**src/rtl/metro_mpi_pkg.sv**
```systemverilog
// Shared types and sizing for the metro MPI credit link.
// Latency: n/a (types and constants only).
// Backpressure: n/a; CREDIT_WIDTH must satisfy 2**CREDIT_WIDTH > RX_FIFO_DEPTH.
package metro_mpi_pkg;

  // Width of the sender's credit counter; must represent every credit the receiver can hold.
  localparam int CREDIT_WIDTH  = 3;

  // Default receive FIFO depth; at least the sender's reset credit (1).
  localparam int RX_FIFO_DEPTH = 4;

  typedef logic [63:0] link_msg_t;

endpackage

```
**src/rtl/credit_fifo.sv**
```systemverilog
// Generic synchronous FIFO with occupancy count; head is read combinationally from storage.
// Latency: a push at edge N is visible at the head after edge N; no write-to-read bypass.
// Backpressure: none internally -- the caller must not push when full unless it also pops.
// Ports: clk_i/rstn_i clock and async active-low reset; push_i/push_dat_i write the tail;
//        pop_i advances the head; head_dat_o, full_o, empty_o, count_o report state.
module credit_fifo #(
  parameter  int DEPTH  = 4,
  parameter  int DATA_W = 64,
  localparam int CNT_W  = $clog2(DEPTH + 1),
  localparam int PTR_W  = (DEPTH > 1) ? $clog2(DEPTH) : 1
) (
  input  logic              clk_i,
  input  logic              rstn_i,
  input  logic              push_i,
  input  logic [DATA_W-1:0] push_dat_i,
  input  logic              pop_i,
  output logic [DATA_W-1:0] head_dat_o,
  output logic              full_o,
  output logic              empty_o,
  output logic [CNT_W-1:0]  count_o
);

  logic [DATA_W-1:0] mem [DEPTH];
  logic [PTR_W-1:0]  wr_ptr;
  logic [PTR_W-1:0]  rd_ptr;
  logic [CNT_W-1:0]  count_q;

  // Pointers wrap modulo DEPTH so non-power-of-two depths work.
  function automatic logic [PTR_W-1:0] next_ptr(input logic [PTR_W-1:0] p);
    return (p == PTR_W'(DEPTH - 1)) ? '0 : p + 1'b1;
  endfunction

  always_ff @(posedge clk_i or negedge rstn_i) begin
    if (!rstn_i) begin
      wr_ptr  <= '0;
      rd_ptr  <= '0;
      count_q <= '0;
    end else begin
      if (push_i) wr_ptr <= next_ptr(wr_ptr);
      if (pop_i)  rd_ptr <= next_ptr(rd_ptr);
      case ({push_i, pop_i})
        2'b10:   count_q <= count_q + 1'b1;
        2'b01:   count_q <= count_q - 1'b1;
        default: count_q <= count_q;
      endcase
    end
  end

  // Storage needs no reset: the head is only meaningful while non-empty.
  always_ff @(posedge clk_i) begin
    if (push_i) mem[wr_ptr] <= push_dat_i;
  end

  assign head_dat_o = mem[rd_ptr];
  assign full_o     = (count_q == CNT_W'(DEPTH));
  assign empty_o    = (count_q == '0);
  assign count_o    = count_q;

endmodule

```
**src/rtl/credit_receiver.sv**
```systemverilog
// Credit-link receive endpoint: buffers link beats and returns one yummy credit per drained entry.
// Latency: beat pushed at edge N is on valid_o/data_o after edge N; yummy_o is high the cycle after each pop.
// Backpressure: consumer stalls via ready_i; the link is flow-controlled by credits, a beat arriving when full is dropped and flagged.
// Ports: clk_i/rstn_i clock and async active-low reset; valid_i/data_i link beat in; yummy_o credit return;
//        valid_o/data_o/ready_i consumer handshake (data_o is 0 when empty); overflow_o sticky drop flag;
//        count_o occupancy. Define METRO_RECV_PERF_EN to add recv_count_o and stall_count_o.
module credit_receiver
  import metro_mpi_pkg::*;
#(
  parameter  int DEPTH  = RX_FIFO_DEPTH,
  parameter  int DATA_W = 64,
  localparam int CNT_W  = $clog2(DEPTH + 1)
) (
  input  logic              clk_i,
  input  logic              rstn_i,
  input  logic              valid_i,
  input  logic [DATA_W-1:0] data_i,
  output logic              yummy_o,
  output logic [DATA_W-1:0] data_o,
  output logic              valid_o,
  input  logic              ready_i,
  output logic              overflow_o,
  output logic [CNT_W-1:0]  count_o
`ifdef METRO_RECV_PERF_EN
  ,
  output logic [31:0]       recv_count_o,
  output logic [31:0]       stall_count_o
`endif
);

  logic              full;
  logic              empty;
  logic              pop;
  logic              push;
  logic              drop;
  logic [DATA_W-1:0] head_dat;
  logic              yummy_q;
  logic              overflow_q;

  assign pop  = !empty && ready_i;
  // A pop in the same cycle frees a slot, so a full FIFO can still accept.
  assign push = valid_i && (!full || pop);
  assign drop = valid_i && full && !pop;

  credit_fifo #(
    .DEPTH  (DEPTH),
    .DATA_W (DATA_W)
  ) u_fifo (
    .clk_i      (clk_i),
    .rstn_i     (rstn_i),
    .push_i     (push),
    .push_dat_i (data_i),
    .pop_i      (pop),
    .head_dat_o (head_dat),
    .full_o     (full),
    .empty_o    (empty),
    .count_o    (count_o)
  );

  always_ff @(posedge clk_i or negedge rstn_i) begin
    if (!rstn_i) begin
      yummy_q    <= 1'b0;
      overflow_q <= 1'b0;
    end else begin
      yummy_q    <= pop;
      overflow_q <= overflow_q | drop;
    end
  end

  assign yummy_o    = yummy_q;
  assign overflow_o = overflow_q;
  assign valid_o    = !empty;
  assign data_o     = empty ? '0 : head_dat;

`ifdef METRO_RECV_PERF_EN
  logic [31:0] recv_cnt_q;
  logic [31:0] stall_cnt_q;

  always_ff @(posedge clk_i or negedge rstn_i) begin
    if (!rstn_i) begin
      recv_cnt_q  <= '0;
      stall_cnt_q <= '0;
    end else begin
      if (push)              recv_cnt_q  <= recv_cnt_q + 32'd1;
      if (!empty && !ready_i) stall_cnt_q <= stall_cnt_q + 32'd1;
    end
  end

  assign recv_count_o  = recv_cnt_q;
  assign stall_count_o = stall_cnt_q;
`endif

`ifndef SYNTHESIS
  // A drop means the sender spent a credit it did not have.
  always @(posedge clk_i) begin
    if (rstn_i) begin
      assert (!drop)
        else $warning("credit_receiver: beat dropped, sender exceeded its credit");
    end
  end
`endif

endmodule

```
**config.mk**
```make
export PLATFORM = asap7
export DESIGN_NAME = credit_receiver
export DESIGN_NICKNAME = d
export VERILOG_FILES = /design/src/rtl/metro_mpi_pkg.sv /design/src/rtl/credit_fifo.sv /design/src/rtl/credit_receiver.sv
export SDC_FILE = /design/constraint.sdc
export NUM_CORES = 1
export LEC_CHECK = 0
export BUFFER_PORTS_ARGS = -buffer_cell BUFx2_ASAP7_75t_R
export CORE_MARGIN = 1.2
export CORE_UTILIZATION = 45
export CORNER = TC
export DETAILED_ROUTE_END_ITERATION = 6
export GPL_ROUTABILITY_DRIVEN = 0
export MAX_ROUTING_LAYER = M5
export PLACE_DENSITY = 0.67
export SLEW_MARGIN = 20
export SYNTH_ARGS = -nofsm -noshare
export SYNTH_HDL_FRONTEND = slang
export SYNTH_HIERARCHICAL = 1
export SYNTH_MINIMUM_KEEP_SIZE = 0
export SYNTH_SLANG_ARGS = --single-unit
export TNS_END_PERCENT = 20
```
**constraint.sdc**
```tcl
# times in ps, capacitances in fF
create_clock -name clk_i -period 350 [get_ports clk_i]
set_clock_uncertainty 20 [all_clocks]
set_input_delay 17.5 -clock clk_i [delete_from_list [all_inputs] [get_ports clk_i]]
set_output_delay 17.5 -clock clk_i [all_outputs]
set_load 2 [all_outputs]
```
Yosys cells after proc, flatten, opt, wreduce, memory -nomap -nowiden
Memory sizes are Yosys's and may differ from the RTL's.
Cells that the tools add are included.
{"block": "op_classes", "n_reduce_logical": 10, "n_bitwise": 1, "addsub": 4, "muxes": 6, "n_eq_ne": 5}
{"operator": "64-bit two-way mux", "count": 1}
{"operator": "2-bit == test (second input constant)", "count": 3}
{"operator": "3-bit one-hot mux with 2 select lines", "count": 1}
{"operator": "2-bit by 1-bit adder with 2-bit output (second input constant)", "count": 2}
{"operator": "1-bit logical AND", "count": 4}
{"operator": "2-bit two-way mux", "count": 2}
{"operator": "3-bit by 1-bit adder with 3-bit output (second input constant)", "count": 1}
{"operator": "3-bit == test (second input constant)", "count": 1}
{"operator": "1-bit zero test", "count": 3}
{"operator": "3-bit zero test", "count": 1}
{"operator": "3-bit by 1-bit subtractor with 3-bit output (second input constant)", "count": 1}
{"operator": "2-bit by 1-bit == test with 1-bit output (second input constant)", "count": 1}
{"operator": "1-bit two-way mux", "count": 2}
{"operator": "2-bit nonzero test", "count": 1}
{"operator": "1-bit logical OR", "count": 1}
{"operator": "1-bit bitwise OR", "count": 1}
{"block": "totals", "wordCells": 32, "memories": 1, "inputBits": 68, "register_bits": 9, "ram_bits": 256}
{"memory": "u_fifo.mem", "depth": 4, "word_bits": 64, "read_ports": 1, "rd_ports_with_merged_regs": 0, "write_ports": 1, "line": "credit_fifo.sv:23", "rtl": "logic [DATA_W-1:0] mem [DEPTH];"}

Depth between registers and ports, before layout
{"block": "depth", "word_depth": 7, "ltp_mapped": 10, "ltp_nobuf": 8}

By module
The synthesis kept the hierarchy.
{"module": "credit_fifo", "area_per_inst_um2": 179.159, "cells_each": 1353, "instances": 1}
{"module": "credit_receiver", "area_per_inst_um2": 10.745, "cells_each": 83, "instances": 1}

Worst setup path before layout
No wires, ideal clock.
{"block": "synth_timing", "path_type": "flip-flop to flip-flop", "start": "reg u_fifo.count_q[2] (netlist: u_fifo/count_o[2])", "end": "mem u_fifo.mem[0][0]", "stages_incl_launch_ff": 11, "period_less_slack_ps": 309.6, "arrival_ps": 272.4, "slack_ps": 40.4, "setup_time_ps": 17.2, "path_cell_list": "DFFASRHQNx1 -> INVx1 -> AND3x1 -> OA21x2 -> NOR2x1 -> BUFx6f -> AND3x4 -> BUFx12f -> BUFx12f -> NOR2x1 -> AO21x2"}
{"block": "synth_via", "word_cells_on_any_way": 9, "cone_classes": "eq/ne (1); mux (2); reduce/logical (6)"}
{"element": "start, declared", "line": "credit_fifo.sv:26", "rtl": "logic [CNT_W-1:0] count_q;"}
{"element": "start signal, assigned", "line": "credit_fifo.sv:42", "rtl": "2'b10: count_q <= count_q + 1'b1;"}
{"element": "start signal, assigned", "line": "credit_fifo.sv:43", "rtl": "2'b01: count_q <= count_q - 1'b1;"}
{"element": "start signal, assigned", "line": "credit_fifo.sv:44", "rtl": "default: count_q <= count_q;"}
{"element": "3-bit == test", "line": "credit_fifo.sv:55", "rtl": "assign full_o = (count_q == CNT_W'(DEPTH));"}
{"element": "net full", "line": "credit_receiver.sv:31", "rtl": "logic full;"}
{"element": "1-bit zero test", "line": "credit_receiver.sv:42", "rtl": "assign push = valid_i && (!full || pop);"}
{"element": "1-bit logical OR", "line": "credit_receiver.sv:42"}
{"element": "1-bit logical AND", "line": "credit_receiver.sv:42"}
{"element": "net push", "line": "credit_receiver.sv:34", "rtl": "logic push;"}
{"element": "1-bit two-way mux", "line": "credit_fifo.sv:51", "rtl": "if (push_i) mem[wr_ptr] <= push_dat_i;"}
{"element": "1-bit two-way mux (not written as such)", "line": "credit_fifo.sv:51"}
{"element": "end, declared", "line": "credit_fifo.sv:23"}
The timed path passes the listed nets, and every way through them passes these cells.

Worst setup path in the final report
{"block": "layout_timing", "start": "reg u_fifo.rd_ptr[0]", "end": "out data_o[34]"}
{"block": "layout_via", "elab_chain_len": 2}
{"element": "start, declared", "line": "credit_fifo.sv:25", "rtl": "logic [PTR_W-1:0] rd_ptr;"}
{"element": "start signal, assigned", "line": "credit_fifo.sv:40", "rtl": "if (pop_i) rd_ptr <= next_ptr(rd_ptr);"}
{"element": "memory 4 x 64 bit"}
{"element": "net head_dat[34]", "line": "credit_receiver.sv:36", "rtl": "logic [DATA_W-1:0] head_dat;"}
{"element": "64-bit two-way mux", "line": "credit_receiver.sv:73", "rtl": "assign data_o = empty ? '0 : head_dat;"}
{"element": "end, declared", "line": "credit_receiver.sv:19", "rtl": "output logic [DATA_W-1:0] data_o,"}
The timed path passes the listed nets, and every way through them passes these cells.

==> metrics.md <==
| Metric | Value |
|---|---|
| Failing checks | negative setup slack |
| Die Ht | 22.9 um |
| CP max FO | 8 |
| Mapped Area | 190 um2 |
| Number of synthesis warnings | 33 |
| Number of synthesized register bits | 265 |
| DRT Pass-1 Iters | 4 |
| Setup Crit Path Kind | reg -> out |
| Startpoint Class | flip-flop |
| Tmin final | 394 ps |
| Layout Nets | 1994 |
| Mean Syn Cell Area | 0.132 um2 |
| Grt total ovfl | 0 |
| Worst path bufs/invs | 4 |
| Detailed Route WL | 3.94 mm |
| Final worst setup slack | -43.5 ps |
| Status | finished, violations left |
| Post-synthesis compound-gate area fraction | 0.237 |
| Power per cell area | 27600 nW/um2 |
| Worst Tran Pin Value | 107 ps |
| HP Class | in -> async |
| Layout cell share with drive strength beyond 1 | 0.519 |
| Asr flop ratio synth | 0.0340 |
| Adder-cell area share of the yosys netlist | 0 |
| M4 Routed Length | 273 um |
| Max clock buf depth | 3 |
| Most used cell, CP | BUFx12f |
| Final setup viols | 64 |
| Crit path cell chain | BUFx3, BUFx12f, BUFx12f, NAND2x1, OA211x2, AO21x2, AND2x4, BUFx4f |
| Final Hold Viols | 0 |
| FILL cells | 2103 |
| Fin util | 0.575 |
| Residual DRC count | 0 |
| WL/cell | 1.88 um |
| Layout overhead on the synthesized area | 25.4% |
| Reg-to-Reg End | u_fifo/mem[3][16]$_DFFE_PP_ |
| M2 Routed Length | 1.68 mm |
| Leak | 0.208 uW |
| Largest family of logic cells by synthesized area | compound AO/OA/AOI/OAI gates |
| TritonCTS Buffers | 34 |
| Port Buffers | 137 |
| Area of the core | 414 um2 |
| XOR/XNOR Fraction of Synth Area | 0.00599 |
| Top FF cell, synth | DFFHQNx1 |
| Sink Count | 265 |
| Fmax | 2540 MHz |
| Routed wl M3 | 1.85 mm |
| R2R Path Start | u_fifo/count_o[2]$_DFFE_PN0P_ |
| Crit path required time | 313 ps |
| Antenna Nets Post-Route | 0 |
| WP depth | 8 |
| Top post-synthesis cells by count | NOR2x1, DFFHQNx1, AO21x2, INVx1, AO21x1 |
| Max H-tree Level | 2 |
| Hpwl dp | 2.20 mm |
| Crit path largest cell delay | 64 ps |
| Slew HR | 0.666 |
| Worst r2r path cells | 9 |
| Clock slew at reported path FFs | 15 ps |
| IO Pins | 138 |
| Crit path arrival time | 356 ps |
| Largest net degree at the start of global routing | 66 |
| RSZ-0062 raised after global routing | yes |
| Pre-CTS setup slack | 20.8 ps |
| Simple-gate share of the synthesized area | 0.228 |
| Synth area leaders | DFFHQNx1, NOR2x1, AO21x2, AO21x1, BUFx12f |
| Reg2reg setup slack | 15 ps |
| Period Utilization, post-route | 1.12 |
| Die X | 22.9 um |
| Die ar. | 526 um2 |
| Max IR drop VDD | 0.00975 V |
| Tot GR Track Use | 0.113 |
| # diodes | 0 |
| Vias per cell | 6.31 |
| Later-pin clock latency in the skew report | 96 ps |
| Top-area cell type share of the netlist area | 0.393 |
| Unique masters post-synth | 25 |
| Via count | 13200 |
| Crit end category | output port |
| Final Max Slew Viols | 0 |
| Area leader, netlist | DFFHQNx1 |
| Max_cap viols | 0 |
| First-pass GRT wire length | 6.12 mm |
| Initial core utilization | 0.458 |
| Worst path slowest cell | DFFASRHQNx1 |
| Vias in the first global route | 12700 |
| TritonCTS clock tree | done |
| Root Driver | BUFx4 |
| # rows | 75 |
| Cell family contributing the most delay on the critical path | buffers and inverters |
| Sequential fraction of the synthesis area | 0.411 |
| Mapped Cells | 1436 |
| Most frequent cell after synthesis | NOR2x1 |
| Initial DRC Count | 248 |
## registers in the layout (all words and copies together), names as in the netlist
signal / cells
u_fifo/mem: 256
u_fifo/count_o: 3
u_fifo/rd_ptr: 2
u_fifo/wr_ptr: 2
overflow_o: 1
yummy_o: 1
## cell families after synthesis
group           Yosys count
simple gates            464
flops                   265
xor+xnor                  7
other cells               2
buf+inv                 247
compound gates          451
## power by group
part	switching, uW	internal (uW)	leakage, uW
sequential	356	1750	0.0604
clock	321	478	0.0119
combinational	1470	2190	0.136
total	2140	4430	0.208
## stage by stage
step                area [um2]  hold slack, ps  cells  power (uW)  TNS [ps]
floorplan                  190           -23.7   1443        4930         0
global placement           194          -0.331   1666        5200         0
detailed placement         194           0.401   1666        5220         0
CTS                        235            4.79   2087        6440     -2313
global route               238            3.54   2099        6800     -3286
finish                     238            12.1   2099        6570     -2208
## placed cells by master (no fill, tap or decap)
| master | Yosys | routed |
|---|---|---|
| AND2x4 | 39 | 39 |
| AND2x2 | 28 | 28 |
| NOR2x2 | 0 | 1 |
| AND3x4 | 4 | 4 |
| DFFHQNx1 | 256 | 256 |
| OA21x2 | 2 | 2 |
| BUFx8 | 0 | 36 |
| BUFx4 | 0 | 6 |
| INVx2 | 1 | 1 |
| DFFASRHQNx1 | 9 | 9 |
| NAND2x2 | 0 | 4 |
| BUFx10 | 0 | 7 |
| BUFx6f | 10 | 56 |
| BUFx16f | 0 | 1 |
| NAND2x1 | 64 | 60 |
| INVx3 | 1 | 2 |
| BUFx2 | 23 | 430 |
| TIEHIx1 | 2 | 9 |
| BUFx3 | 28 | 26 |
| AND3x1 | 2 | 2 |
| AO21x2 | 248 | 248 |
| XNOR2x1 | 1 | 1 |
| XNOR2x2 | 6 | 6 |
| OR3x1 | 2 | 2 |
| NOR2x1 | 323 | 322 |
| BUFx4f | 9 | 29 |
| BUFx12f | 36 | 21 |
| OR4x1 | 2 | 2 |
| AO21x1 | 137 | 137 |
| INVx1 | 139 | 138 |
| OA211x2 | 64 | 64 |
## routing by layer
metal | GRT usage | vias to the layer above | share of wire
M1 | - | 5576 | -
M4 | 0.0226 | 121 | 0.069
M5 | 0.0243 | 0 | 0.032
M7 | - | - | 0
M3 | 0.177 | 537 | 0.47
M2 | 0.199 | 7010 | 0.43
M6 | - | 0 | 0
## worst reg2reg max path: stages (launching register included)
cell,delay [ps]
DFFASRHQNx1,62
INVx1,24
AND3x1,29
OA21x2,24
NOR2x1,24
AND3x4,45
BUFx6f,33
NOR2x1,25
AO21x2,19
BUFx2,18
## worst max path at each step
stage,from,end,slack (ps)
2_1_floorplan,u_fifo/count_o[2]$_DFFE_PN0P_,u_fifo/mem[0][0]$_DFFE_PP_,40
3_3_place_gp,u_fifo/count_o[2]$_DFFE_PN0P_,u_fifo/mem[1][50]$_DFFE_PP_,25
3_5_place_dp,u_fifo/count_o[2]$_DFFE_PN0P_,u_fifo/mem[1][52]$_DFFE_PP_,21
4_1_cts,u_fifo/rd_ptr[0]$_DFFE_PN0P_,data_o[56],-43
5_1_grt,u_fifo/rd_ptr[0]$_DFFE_PN0P_,data_o[36],-59
6_report,u_fifo/rd_ptr[0]$_DFFE_PN0P_,data_o[34],-44
## final cells by class
type                       instances  area [um2]  share of cell area
clock buffer                      59        8.98              0.0377
inverter                         141        6.24              0.0262
multi-input combinational        922        89.8               0.377
sequential                       265        78.1               0.328
tap                              150        4.37              0.0184
tie                                9       0.394             0.00165
timing repair buffer             553        50.4               0.211
## what timing repair did
| action | 4_1_cts | 5_1_grt |
|---|---|---|
| endpoints found under the setup margin | 64 | 64 |
| hold endpoints to repair | 274 | 0 |
| gates cloned | 17 | 10 |
| hold buffers | 340 | 0 |
| setup buffers | 5 | 2 |
| gates resized for setup | 147 | 57 |
| pin swaps | 2 | 7 |
(Power assumes the default switching activity.)
